File: src/rtl/xadc_pkg.sv
// Shared definitions for the XADC DRP sampler.
//   xadc_state_t : read sequencer states (IDLE, REQ, WAIT)
//   XADC_RES_W   : width of one XADC conversion result
//   VPVN, TEMP   : DRP addresses of the dedicated input and the temperature sensor
package xadc_pkg;

    typedef enum logic [1:0] {
        IDLE = 2'd0,
        REQ  = 2'd1,
        WAIT = 2'd2
    } xadc_state_t;

    localparam int XADC_RES_W = 12;

    localparam logic [6:0] VPVN = 7'h03;
    localparam logic [6:0] TEMP = 7'h00;

endpackage

File: src/rtl/sample_avg.sv
// Box-car averager for XADC results.
// Accumulates 2^AVG_LOG2 samples. On the sample that completes a block it
// publishes the top 8 bits of the 12-bit mean and pulses level_valid. The
// result is registered on the same edge that accepts the completing sample.
//   clk, rst_n    : clock, synchronous active-low reset
//   sample        : 12-bit conversion result (qualified by sample_valid)
//   sample_valid  : one-cycle strobe, sample is accepted on this edge
//   level         : averaged level, held between updates
//   level_valid   : one-cycle pulse when level updates
module sample_avg
    import xadc_pkg::*;
#(
    parameter int AVG_LOG2 = 4
) (
    input  logic                  clk,
    input  logic                  rst_n,
    input  logic [XADC_RES_W-1:0] sample,
    input  logic                  sample_valid,
    output logic [7:0]            level,
    output logic                  level_valid
);

    localparam int ACC_W = XADC_RES_W + AVG_LOG2;
    // Keep the counter at least one bit wide so AVG_LOG2 = 0 stays legal.
    localparam int CNT_W = (AVG_LOG2 == 0) ? 1 : AVG_LOG2;
    localparam logic [CNT_W-1:0] CNT_LAST = CNT_W'((1 << AVG_LOG2) - 1);

    logic [ACC_W-1:0] acc;
    logic [ACC_W-1:0] sum;
    logic [CNT_W-1:0] cnt;
    logic [7:0]       level_nxt;

    assign sum = acc + ACC_W'(sample);
    // mean = sum >> AVG_LOG2 fits in 12 bits; level is its top byte.
    assign level_nxt = 8'(sum >> (AVG_LOG2 + 4));

    always_ff @(posedge clk) begin
        if (!rst_n) begin
            acc         <= '0;
            cnt         <= '0;
            level       <= '0;
            level_valid <= 1'b0;
        end else begin
            level_valid <= 1'b0;
            if (sample_valid) begin
                if (cnt == CNT_LAST) begin
                    level       <= level_nxt;
                    level_valid <= 1'b1;
                    acc         <= '0;
                    cnt         <= '0;
                end else begin
                    acc <= sum;
                    cnt <= cnt + CNT_W'(1);
                end
            end
        end
    end

endmodule

File: src/rtl/xadc_drp_sampler.sv
// XADC DRP read sequencer for one fixed channel.
// Each end-of-conversion pulse seen in IDLE launches one DRP read; the result
// in drp_do[15:4] is captured on data-ready, or the read is abandoned after
// TIMEOUT wait cycles and the sticky timeout_err is set. Captured results feed
// a box-car averager whose 8-bit level drives the LED PWM compare.
//   clk, rst_n    : clock, synchronous active-low reset
//   eoc_in        : end-of-conversion pulse (ignored unless IDLE)
//   drp_den       : one-cycle read strobe
//   drp_daddr     : constant CHANNEL
//   drp_dwe       : always 0 (read-only)
//   drp_drdy      : read data ready (honoured only in WAIT)
//   drp_do        : read data, result in [15:4]
//   sample        : last raw result, sample_valid pulses on update
//   level         : averaged level, level_valid pulses on update
//   timeout_err   : sticky, set on any abandoned read
//   state_dbg     : current sequencer state
//
// DRP handshake: drp_den is high for exactly one cycle per read; the read
// completes on the first cycle drp_drdy is high while the FSM is in WAIT.
// drp_drdy in any other state is a stray and is discarded.
module xadc_drp_sampler
    import xadc_pkg::*;
#(
    parameter logic [6:0] CHANNEL  = VPVN,
    parameter int         AVG_LOG2 = 4,
    parameter int         TIMEOUT  = 255
) (
    input  logic                  clk,
    input  logic                  rst_n,
    input  logic                  eoc_in,
    output logic                  drp_den,
    output logic [6:0]            drp_daddr,
    output logic                  drp_dwe,
    input  logic                  drp_drdy,
    input  logic [15:0]           drp_do,
    output logic [XADC_RES_W-1:0] sample,
    output logic                  sample_valid,
    output logic [7:0]            level,
    output logic                  level_valid,
    output logic                  timeout_err,
    output xadc_state_t           state_dbg
);

    localparam logic [15:0] TO_LAST = 16'(TIMEOUT - 1);

    xadc_state_t state;
    xadc_state_t state_nxt;
    logic [15:0] to_cnt;
    logic        rd_done;
    logic        rd_timeout;
    logic        unused_low_bits;

    assign drp_daddr       = CHANNEL;
    assign drp_dwe         = 1'b0;
    assign state_dbg       = state;
    assign unused_low_bits = ^drp_do[3:0];

    always_comb begin
        state_nxt  = state;
        rd_done    = 1'b0;
        rd_timeout = 1'b0;
        case (state)
            IDLE: if (eoc_in) state_nxt = REQ;
            REQ:  state_nxt = WAIT;
            WAIT: begin
                // drdy takes priority over the terminal count.
                if (drp_drdy) begin
                    rd_done   = 1'b1;
                    state_nxt = IDLE;
                end else if (to_cnt == TO_LAST) begin
                    rd_timeout = 1'b1;
                    state_nxt  = IDLE;
                end
            end
            default: state_nxt = IDLE;
        endcase
    end

    always_ff @(posedge clk) begin
        if (!rst_n) begin
            state        <= IDLE;
            to_cnt       <= '0;
            drp_den      <= 1'b0;
            sample       <= '0;
            sample_valid <= 1'b0;
            timeout_err  <= 1'b0;
        end else begin
            state        <= state_nxt;
            // Registered strobe: high exactly during the REQ cycle.
            drp_den      <= (state_nxt == REQ);
            sample_valid <= rd_done;
            if (rd_done) sample <= drp_do[15:4];
            if (rd_timeout) timeout_err <= 1'b1;
            if (state == REQ) to_cnt <= '0;
            else if (state == WAIT) to_cnt <= to_cnt + 16'd1;
        end
    end

    // Fed from the raw DRP data so level lands in the same cycle as sample.
    sample_avg #(
        .AVG_LOG2(AVG_LOG2)
    ) u_avg (
        .clk         (clk),
        .rst_n       (rst_n),
        .sample      (drp_do[15:4]),
        .sample_valid(rd_done),
        .level       (level),
        .level_valid (level_valid)
    );

endmodule

File: config.mk
export PLATFORM = asap7
export DESIGN_NAME = xadc_drp_sampler
export DESIGN_NICKNAME = d
export VERILOG_FILES = /design/src/rtl/xadc_pkg.sv /design/src/rtl/sample_avg.sv /design/src/rtl/xadc_drp_sampler.sv
export SDC_FILE = /design/constraint.sdc
export NUM_CORES = 1
export LEC_CHECK = 0
export BUFFER_PORTS_ARGS = -buffer_cell BUFx4_ASAP7_75t_R
export CAP_MARGIN = 10
export CORE_MARGIN = 1
export CORE_UTILIZATION = 63
export CORNER = TC
export CTS_CLUSTER_SIZE = 28
export DETAILED_ROUTE_END_ITERATION = 6
export HOLD_SLACK_MARGIN = 5.0
export PLACE_DENSITY = 0.87
export SKIP_LAST_GASP = 1
export SLEW_MARGIN = 10
export SYNTH_ARGS = -nofsm -noshare
export SYNTH_HDL_FRONTEND = slang
export SYNTH_HIERARCHICAL = 1
export SYNTH_MINIMUM_KEEP_SIZE = 0
export SYNTH_SLANG_ARGS = --single-unit
File: constraint.sdc
# times in ps, capacitances in fF
create_clock -name clk -period 712 [get_ports clk]
set_clock_uncertainty 20 [all_clocks]
set_input_delay 35.6 -clock clk [delete_from_list [all_inputs] [get_ports clk]]
set_output_delay 35.6 -clock clk [all_outputs]
set_load 2 [all_outputs]
==> qor.txt, run 1 <==
status: finished clean
RSZ-0062 raised after global routing: false
crit start category: register
Syn-to-layout area delta: 12.7%
first-pass GRT wire length: 1730 microns
fin area: 63.6 sq um
R2R Setup Slk: 253 ps
Gate power share: 0.117
fraction of power spent switching nets: 0.235
hpwl dp: 780 microns
FF+latch count, synth: 61
worst setup margin: 253 ps
Root Buffer: BUFx2
Crit path required time: 740 ps
Die ar.: 131 sq um
worst rel slew slack: 0.648
Compound-Gate Fraction of Synth Area: 0.216
CTS tree: built
critical path class: register to register
DRC viols: 0
Pre-Repair DR Iteration Count: 4
gr usage total: 0.0981
Avg Inst Size Synth: 0.123 sq um
Post-Syn Instances: 458
share of the synthesized area in the top cell type: 0.315
post-route ant nets: 0
post-synthesis xor/xnor area fraction: 0.0751
WP data arrival: 487 ps
cts bufs inserted: 9
overall routed net length: 1060 microns
site row count: 34
most frequent cells in the layout: INVx1, DFFHQNx1, BUFx4
total gr overflow: 0
Vias/cell: 7.38
Netlist cell types: 49
sequential area share after synthesis: 0.315
clock share of power: 0.450
Die W: 11.5 microns
Max Fclk: 2180 MHz
CP Capture Type: register
P_sw: 0.0000569 W
Reg power frac: 0.434
Num Clock Sinks: 61
Cell Area, Synth: 56.5 sq um
worst hold path type: input port to register
placed inst area: 60.7 sq um
wire length per cell: 1.87 microns
Final Setup Violations: 0
Core Footprint: 86.3 sq um
Post-synth ARST share: 0
GP Congestion: 0.632
Vias: 4192
Pint: 0.000185 W
Pleak: 63.0 nW
Inst Count DP: 547
Finished Layout Cells: 568
Max Cap Viol: 0
area share of and/or/nand/nor cells after synthesis: 0.282
Diodes inserted: 0
Die Y-Extent: 11.5 microns
peak supply drop: 1510 uV
clk slew on worst S/H paths: 33 ps
Worst-Skew Late Latency: 63 ps
share of layout cells above drive strength 1: 0.380
Yosys top cell by area: DFFHQNx1
largest net degree at the start of global routing: 57
Final Hold Violating Endpoints: 0
I/O pins: 54
Slew @ Worst Pin: 113 ps
setup_tns: 0 ps
Synth warnings: 33
top_reg_cell synth: DFFHQNx1
Final min period: 459 ps
number of port buffers: 41
Initial Util: 0.655
FILL cells: 451
adder-cell share of the synthesized area: 0.0183
Worst Path Max Fanout: 13
vias in the first global route: 3893
Slew Limit Fails: 0
Pwr Total: 0.000242 W
post-route clock period utilization: 0.644
nets: 516
dpl ws: 263 ps
# resized after CTS: 0
clk buf depth: 2
P per Cell Area: 3800 nW/um^2
cts hold-fix bufs: 4
largest family of logic cells by synthesized area: simple AND/OR/NAND/NOR gates
H-tree Lvls: 3
setup bufs post-CTS: 0
largest cells by area after synthesis: DFFHQNx1, INVx1, AND3x1
initial drt markers: 101
[worst paths after layout]
path,from,end,cells past startpoint
setup / recovery,drp_den,u_avg/level[3],8
hold / removal,drp_do[5],u_avg/acc[1],4
setup reg to reg,drp_den,u_avg/level[3],8
hold reg to reg,to_cnt[14],to_cnt[14],1
[layout make-up]
| class | count | area [sq um] | share of cell area |
|---|---|---|---|
| timing repair buffer | 47 | 4.64 | 0.0729 |
| clock inverter | 1 | 0.0729 | 0.00115 |
| multi-input combinational | 304 | 33.4 | 0.525 |
| tap | 68 | 1.98 | 0.0312 |
| inverter | 64 | 2.90 | 0.0456 |
| clock buffer | 15 | 2.49 | 0.0392 |
| sequential | 61 | 17.8 | 0.280 |
| tie | 8 | 0.350 | 0.00550 |
[per-stage QoR]
stage                util  hold WS (ps)
floorplan               -          19.2
global placement    0.704          37.3
detailed placement  0.704          38.3
CTS                 0.737          6.26
global route        0.738          6.96
finish              0.738          10.9
[cells in the mapped netlist, types with 2 or more instances]
cell and n:
OA222x2 2, XNOR2x2 15, AO31x2 3, OR5x1 3, OR2x2 18, NAND3x1 2, MAJx2 3, AO211x2 2
NOR2x1 13, OAI21x1 13, OA21x2 21, XOR2x2 6, AND5x1 6, MAJx3 3, OAI22x1 3, INVx2 2
BUFx2 20, AND4x1 14, OR3x1 27, BUFx3 2, OA211x2 22, OA31x2 2, XNOR2x1 5, AO21x1 20
AND3x1 30, AOI21x1 5, NAND2x1 20, AO32x1 3, INVx1 61, OR2x4 2, DFFHQNx1 61, BUFx6f 3
AOI211x1 2, AND2x2 20, NOR3x1 4, OR4x1 7
[registers in the layout, indices dropped and copies added (netlist names)]
register	cells
timeout_err	1
u_avg/cnt	4
u_avg/level	8
u_avg/acc	16
state_dbg	1
drp_den	1
sample_valid	1
to_cnt	16
u_avg/level_valid	1
sample	12
[routing by layer]
layer / GRT usage / wire, microns
M2: 0.229 / 414
M3: 0.196 / 524
M4: 0.0243 / 98
M5: 0.0261 / 25
M6: 0 / 0
M7: 0 / 0
[kinds of logic after synthesis]
| group | after synthesis |
|---|---|
| flip-flops | 61 |
| adder cells (fa/ha/maj) | 7 |
| buffers and inverters | 91 |
| AND/OR/NAND/NOR | 169 |
| AO/OA/AOI/OAI | 102 |
| XOR/XNOR | 26 |
| other | 2 |
[power groups by stage]
stage	sequential [W]	clock (W)	combinational [W]
floorplan	0.000109	0	0.0000224
global placement	0.000109	0	0.0000271
detailed placement	0.000109	0	0.0000274
CTS	0.000105	0.000109	0.0000280
global route	0.000105	0.000112	0.0000294
finish	0.000105	0.000109	0.0000282
[critical path, cell delays in order, from the launching register on]
cell and delay (ps):
DFFHQNx1 97, INVx6 20, OR3x1 62, INVx1 26, INVx1 40, OR2x2 39
NOR2x1 49, OA222x2 55, AND3x1 27
(Power assumes the default switching activity.)
==> inputs of run 2 (changes only) <==
--- a/config.mk
+++ b/config.mk
@@ -5,15 +5,16 @@
 export SDC_FILE = /design/constraint.sdc
 export NUM_CORES = 1
 export LEC_CHECK = 0
+export ABC_AREA = 1
 export BUFFER_PORTS_ARGS = -buffer_cell BUFx4_ASAP7_75t_R
 export CAP_MARGIN = 10
 export CORE_MARGIN = 1
-export CORE_UTILIZATION = 63
+export CORE_UTILIZATION = 53
 export CORNER = TC
 export CTS_CLUSTER_SIZE = 28
 export DETAILED_ROUTE_END_ITERATION = 6
 export HOLD_SLACK_MARGIN = 5.0
-export PLACE_DENSITY = 0.87
+export PLACE_DENSITY = 0.78
 export SKIP_LAST_GASP = 1
 export SLEW_MARGIN = 10
 export SYNTH_ARGS = -nofsm -noshare
==> constraint.sdc (replaced) <==
# times in ps, capacitances in fF
create_clock -name clk -period 370 [get_ports clk]
set_clock_uncertainty 20 [all_clocks]
set_input_delay 18.5 -clock clk [delete_from_list [all_inputs] [get_ports clk]]
set_output_delay 18.5 -clock clk [all_outputs]
set_load 2 [all_outputs]
==> run 2 against run 1 <==
  * Via count down 2.4%
  * Final area up 10%
  * Register-to-register slack worse by 230 ps
  * Sequential cell count unchanged
  * Sequential power up 90%
  * First-iteration DRC count down 79%
  * Setup slack worse by 230 ps
  * Combinational power rose to 2.5 times the previous value
  * Die area up 19%
  * Routed wire length up 1.5%
  * Fmax up 31%
  * Non-clock buffer count up 48
  * Highest routed layer unchanged
==> qor.txt, run 2 <==
Worst-Skew Late Latency: 65 ps
share of the synthesized area in the top cell type: 0.303
post-route ant nets: 0
largest cells by area after synthesis: DFFHQNx1, NAND2x1, AOI21x1
Slew Limit Fails: 0
critical path class: register to register
DRC viols: 0
Crit path required time: 398 ps
Max Cap Viol: 0
clk slew on worst S/H paths: 38 ps
Die ar.: 157 sq um
number of port buffers: 41
overall routed net length: 1080 microns
Seq. cell area: 17.8 sq um
clock share of power: 0.429
Final Setup Violations: 0
Compound-Gate Fraction of Synth Area: 0.257
Die Y-Extent: 12.5 microns
GP Congestion: 0.521
FF+latch count, synth: 61
Final min period: 351 ps
Avg Inst Size Synth: 0.121 sq um
largest net degree at the start of global routing: 19
Slowest cell on crit path: AND3x1
Die W: 12.5 microns
most numerous cell in the Yosys netlist: INVx1
most frequent cells in the layout: INVx1, DFFHQNx1, NAND2x1, BUFx2, NOR2x1
H-tree Lvls: 3
Post-synth top cells: INVx1, DFFHQNx1, NAND2x1
Hold Path End: u_avg/acc[3]
gr usage total: 0.0912
Reg power frac: 0.422
worst rel slew slack: 0.601
area share of and/or/nand/nor cells after synthesis: 0.283
Worst Hold Depth: 5
Post-synth ARST share: 0
wire length per cell: 1.64 microns
site row count: 38
Gate power share: 0.149
R2R Setup Slk: 19 ps
post-route clock period utilization: 0.948
top_reg_cell synth: DFFHQNx1
status: finished clean
RSZ-0062 raised after global routing: false
setup_tns: 0 ps
Vias/cell: 6.23
RR Startpoint: state_dbg[1]
largest family of logic cells by synthesized area: simple AND/OR/NAND/NOR gates
footprint of the multi-input gates: 35.4 sq um
hpwl dp: 813 microns
WP data arrival: 378 ps
FILL cells: 564
cts bufs inserted: 9
biggest regs: to_cnt (16), u_avg/acc (16), sample (12)
Yosys top cell by area: DFFHQNx1
sequential area share after synthesis: 0.303
Min Hold Slack: 12.2 ps
I/O pins: 54
initial drt markers: 21
post-layout util: 0.654
dpl ws: 30.2 ps
Diodes inserted: 0
commonest non-fill, non-tap cell in the layout: INVx1
Max Fclk: 2850 MHz
Worst path max stage delay: 81 ps
Root Buffer: BUFx2
Post-Syn Instances: 483
vias in the first global route: 4173
CP Capture Type: register
adder-cell share of the synthesized area: 0.00348
P_sw: 0.000121 W
fraction of power spent switching nets: 0.255
hold_sp: drp_do[7]
worst hold path type: input port to register
Pre-Repair DR Iteration Count: 3
Num Clock Sinks: 61
Critical path buffers and inverters: 1
Core Footprint: 107 sq um
CTS tree: built
post-synthesis xor/xnor area fraction: 0.0604
first-pass GRT wire length: 1810 microns
Worst Path Max Fanout: 10
Final Hold Violating Endpoints: 0
R2R depth: 7
peak supply drop: 4560 uV
Slew @ Worst Pin: 128 ps
Syn-to-layout area delta: 19.8%
Pint: 0.000354 W
Cell Area, Synth: 58.7 sq um
worst setup margin: 19.1 ps
critical path's top delay family: simple AND/OR/NAND/NOR gates
Pleak: 66.3 nW
share of layout cells above drive strength 1: 0.360
clk buf depth: 2
nets: 597
total gr overflow: 0
crit start category: register
Initial Util: 0.546
Synth warnings: 33
P per Cell Area: 6750 nW/um^2
Vias: 4091
Crit Reg-Reg Endpoint: u_avg/level[6]
Netlist cell types: 38
critical path cell sequence: INVx2, AND3x1, NAND2x1, NOR2x1, AND3x1, OAI21x1, OAI21x1
[run 2: cell count changes after synthesis, moves of 12 or more]
cell / before / now
AOI21x1: 5 / 41
AND4x1: 14 / 2
OR3x1: 27 / 1
NAND2x1: 20 / 57
AND3x1: 30 / 17
OA211x2: 22 / 2
OR2x2: 18 / 1
OAI21x1: 13 / 40
AO21x1: 20 / 8
NOR2x1: 13 / 44
INVx1: 61 / 75
[run 2: worst max-delay path by stage]
stage	startpoint	to	slack [ps]	cells after the start
after floorplan	state_dbg[1]	u_avg/acc[6]	2	9
after global placement	state_dbg[1]	u_avg/level[6]	34	7
after detailed placement	state_dbg[1]	u_avg/level[6]	30	7
after CTS	state_dbg[1]	u_avg/level[6]	21	7
after global routing	state_dbg[1]	u_avg/level[6]	6	7
final	state_dbg[1]	u_avg/level[6]	19	7
[run 2: power groups by stage]
stage	logic, W	registers, W	clock network, W
2_1_floorplan	0.0000478	0.000209	0
3_3_place_gp	0.0000623	0.000209	0
3_5_place_dp	0.0000630	0.000209	0
4_1_cts	0.0000706	0.000200	0.000205
5_1_grt	0.0000738	0.000200	0.000211
6_report	0.0000707	0.000200	0.000204
[run 2: cell families after synthesis]
family,count (synthesis)
simple gates,163
xor+xnor,22
buf+inv,103
other cells,2
fa+ha+maj,1
compound gates,131
flops,61
[run 2: tightest hold or removal path, delay by kind of cell]
family,cells,cell delay [ps]
buffers and inverters,2,39
AO/OA/AOI/OAI,2,30
XOR/XNOR,1,28
[run 2: area by class of cell]
type	instances	share of cell area
multi-input combinational	317	0.504
sequential	61	0.253
timing repair buffer	95	0.117
inverter	84	0.0548
clock buffer	15	0.0336
tap	76	0.0315
tie	8	0.00498
clock inverter	1	0.00145
[run 2: per-layer routing]
layer,track usage,wire [microns]
M6,0,0
M7,0,0
M5,0.0299,44
M3,0.197,550
M4,0.0271,85
M2,0.189,399
[run 2: per-stage QoR]
| step | instance area [sq um] | instances | total power, W |
|---|---|---|---|
| after floorplan | 58.9 | 489 | 0.000257 |
| after CTS | 70.3 | 657 | 0.000475 |
| final | 70.3 | 657 | 0.000474 |
| after global routing | 70.3 | 657 | 0.000485 |
| after global placement | 64.4 | 594 | 0.000271 |
| after detailed placement | 64.4 | 594 | 0.000272 |
[run 2: repair_timing]
item / in CTS / in global routing
gates resized for setup: 0 / 0
hold endpoints to repair: 30 / 0
setup buffers: 0 / 0
hold buffers: 47 / 0
==> inputs of run 3 (changes only) <==
--- a/config.mk
+++ b/config.mk
@@ -5,7 +5,6 @@
 export SDC_FILE = /design/constraint.sdc
 export NUM_CORES = 1
 export LEC_CHECK = 0
-export ABC_AREA = 1
 export BUFFER_PORTS_ARGS = -buffer_cell BUFx4_ASAP7_75t_R
 export CAP_MARGIN = 10
 export CORE_MARGIN = 1
==> run 3 against run 2 <==
  * Non-clock buffer count is 12 lower
  * Hold slack worse by 2.2 ps
  * Core utilization decreased by 1.1 points
  * Sequential cell count did not move
  * Clock power decreased by 25%
  * Critical path depth rose by 4
  * Sequential share of layout area grew 1.7 points
  * Critical endpoint is now u_avg/acc[6]
  * Largest power group is now registers
==> qor.txt, run 3 (synthesized netlist as in run 1, its figures left out) <==
Critical path origin: u_avg/acc[0]
wire length per cell: 1.77 microns
share of layout cells above drive strength 1: 0.425
Root Buffer: BUFx2
Reg power frac: 0.485
vias in the first global route: 4014
CP endpoint: u_avg/acc[6]
RR Startpoint: u_avg/acc[0]
Worst-Skew Late Latency: 65 ps
Pint: 0.000297 W
post-route ant nets: 0
P_sw: 0.000117 W
Pleak: 66.0 nW
Core Footprint: 102 sq um
Initial Util: 0.551
worst rel slew slack: 0.684
Worst path max stage delay: 64 ps
Pwr Total: 0.000414 W
biggest regs: to_cnt (16), u_avg/acc (16), sample (12)
cts bufs inserted: 9
RSZ-0062 raised after global routing: true
Final Hold Violating Endpoints: 0
Min Hold Slack: 9.99 ps
total gr overflow: 0
P per Cell Area: 6280 nW/um^2
post-route clock period utilization: 0.988
hpwl dp: 793 microns
GP Congestion: 0.588
CTS tree: built
H-tree Lvls: 3
commonest non-fill, non-tap cell in the layout: DFFHQNx1
WP data arrival: 398 ps
Slew @ Worst Pin: 101 ps
Pre-Repair DR Iteration Count: 4
M3 GRT Util: 0.173
Max Fclk: 2740 MHz
first-pass GRT wire length: 1820 microns
Diodes inserted: 0
Num Clock Sinks: 61
Syn-to-layout area delta: 16.7%
critical path's top delay family: adder cells
Die ar.: 152 sq um
Die W: 12.3 microns
R2R Setup Slk: 5 ps
critical path cell sequence: INVx1, AND2x2, FAx1, INVx1, MAJx2, MAJx2, AOI211x1, BUFx3, XNOR2x2, OAI21x1, AO21x1
largest net degree at the start of global routing: 57
Vias/cell: 7.06
layer with the highest usage: M2
Worst Path Max Fanout: 4
critical path class: register to register
status: finished clean
Crit Reg-Reg Endpoint: u_avg/acc[6]
overall routed net length: 1080 microns
Final min period: 365 ps
most frequent cells in the layout: DFFHQNx1, INVx1, BUFx4
critical path depth: 11
GR M4 Demand/Resource: 0.0267
clk buf depth: 2
I/O pins: 54
clock share of power: 0.368
DRC viols: 0
CP Capture Type: register
M2 track demand over resource: 0.217
worst hold path type: input port to register
Vias: 4309
Slew Limit Fails: 0
clk slew on worst S/H paths: 37 ps
nets: 552
Die Y-Extent: 12.3 microns
Crit path required time: 403 ps
Slowest cell on crit path: DFFHQNx1
Max Cap Viol: 0
peak supply drop: 3380 uV
initial drt markers: 90
site row count: 37
Critical path buffers and inverters: 3
number of port buffers: 41
R2R depth: 11
crit start category: register
fraction of power spent switching nets: 0.283
Final Setup Violations: 0
gr usage total: 0.0910
Gate power share: 0.147
run 3: metrics by stage:
stage	TNS [ps]	instance area, sq um	worst slack [ps]	cells	utilization
3_5_place_dp	0	61.8	2.85	564	0.603
6_report	0	65.9	4.61	610	0.643
5_1_grt	-17.1	65.9	-7.31	610	0.643
2_1_floorplan	0	56.8	0.746	464	-
3_3_place_gp	0	61.8	9.68	564	0.603
4_1_cts	0	65.5	0.495	606	0.639
run 3: area by class of cell:
| type | instances | area, sq um |
|---|---|---|
| clock buffers | 11 | 1.30 |
| clock inverters | 5 | 0.467 |
| fillers | 566 | 36.6 |
| inverters | 64 | 2.92 |
| multi-input cells | 304 | 33.5 |
| flip-flops and latches | 61 | 17.8 |
| well taps | 74 | 2.16 |
| tie cells | 8 | 0.350 |
| repair buffers | 83 | 7.45 |
run 3: worst min-delay path by stage:
stage	from	endpoint	cells past startpoint
floorplan	eoc_in	drp_den	1
global placement	eoc_in	drp_den	2
detailed placement	eoc_in	drp_den	2
CTS	drp_do[5]	sample[1]	4
global route	drp_do[6]	sample[2]	4
finish	drp_do[12]	u_avg/acc[8]	5
run 3: what timing repair did:
item                                   CTS  global route
hold buffers                            26             2
setup endpoints to repair                0             7
endpoints found under the hold margin   34             2
setup buffers                            0             2
gates resized for setup                  0             1
run 3: power groups by stage:
stage           logic, W  clock network (W)  registers [W]
5_1_grt        0.0000635           0.000161       0.000201
3_3_place_gp   0.0000549                  0       0.000209
6_report       0.0000608           0.000152       0.000200
3_5_place_dp   0.0000554                  0       0.000209
4_1_cts        0.0000599           0.000154       0.000200
2_1_floorplan  0.0000433                  0       0.000209
run 3: per-layer routing:
metal  wire length [microns]  part of all wire  vias up
M1                         -                 -     1709
M6                         0                 0        0
M5                        30             0.028        0
M7                         0                 0        -
M4                       107             0.099       35
M3                       507              0.47      284
M2                       436              0.40     2281
run 3: worst reg2reg max path: cells and delay by family (launching register included):
kind                       cells  stage delay, ps
AOI/OAI and AO/OA              3              61
xor gates and xnor gates       1              37
adders and majority gates      3              90
buffers and inverters          3              58
DFF                            1              64
and+or+nand+nor                1              24
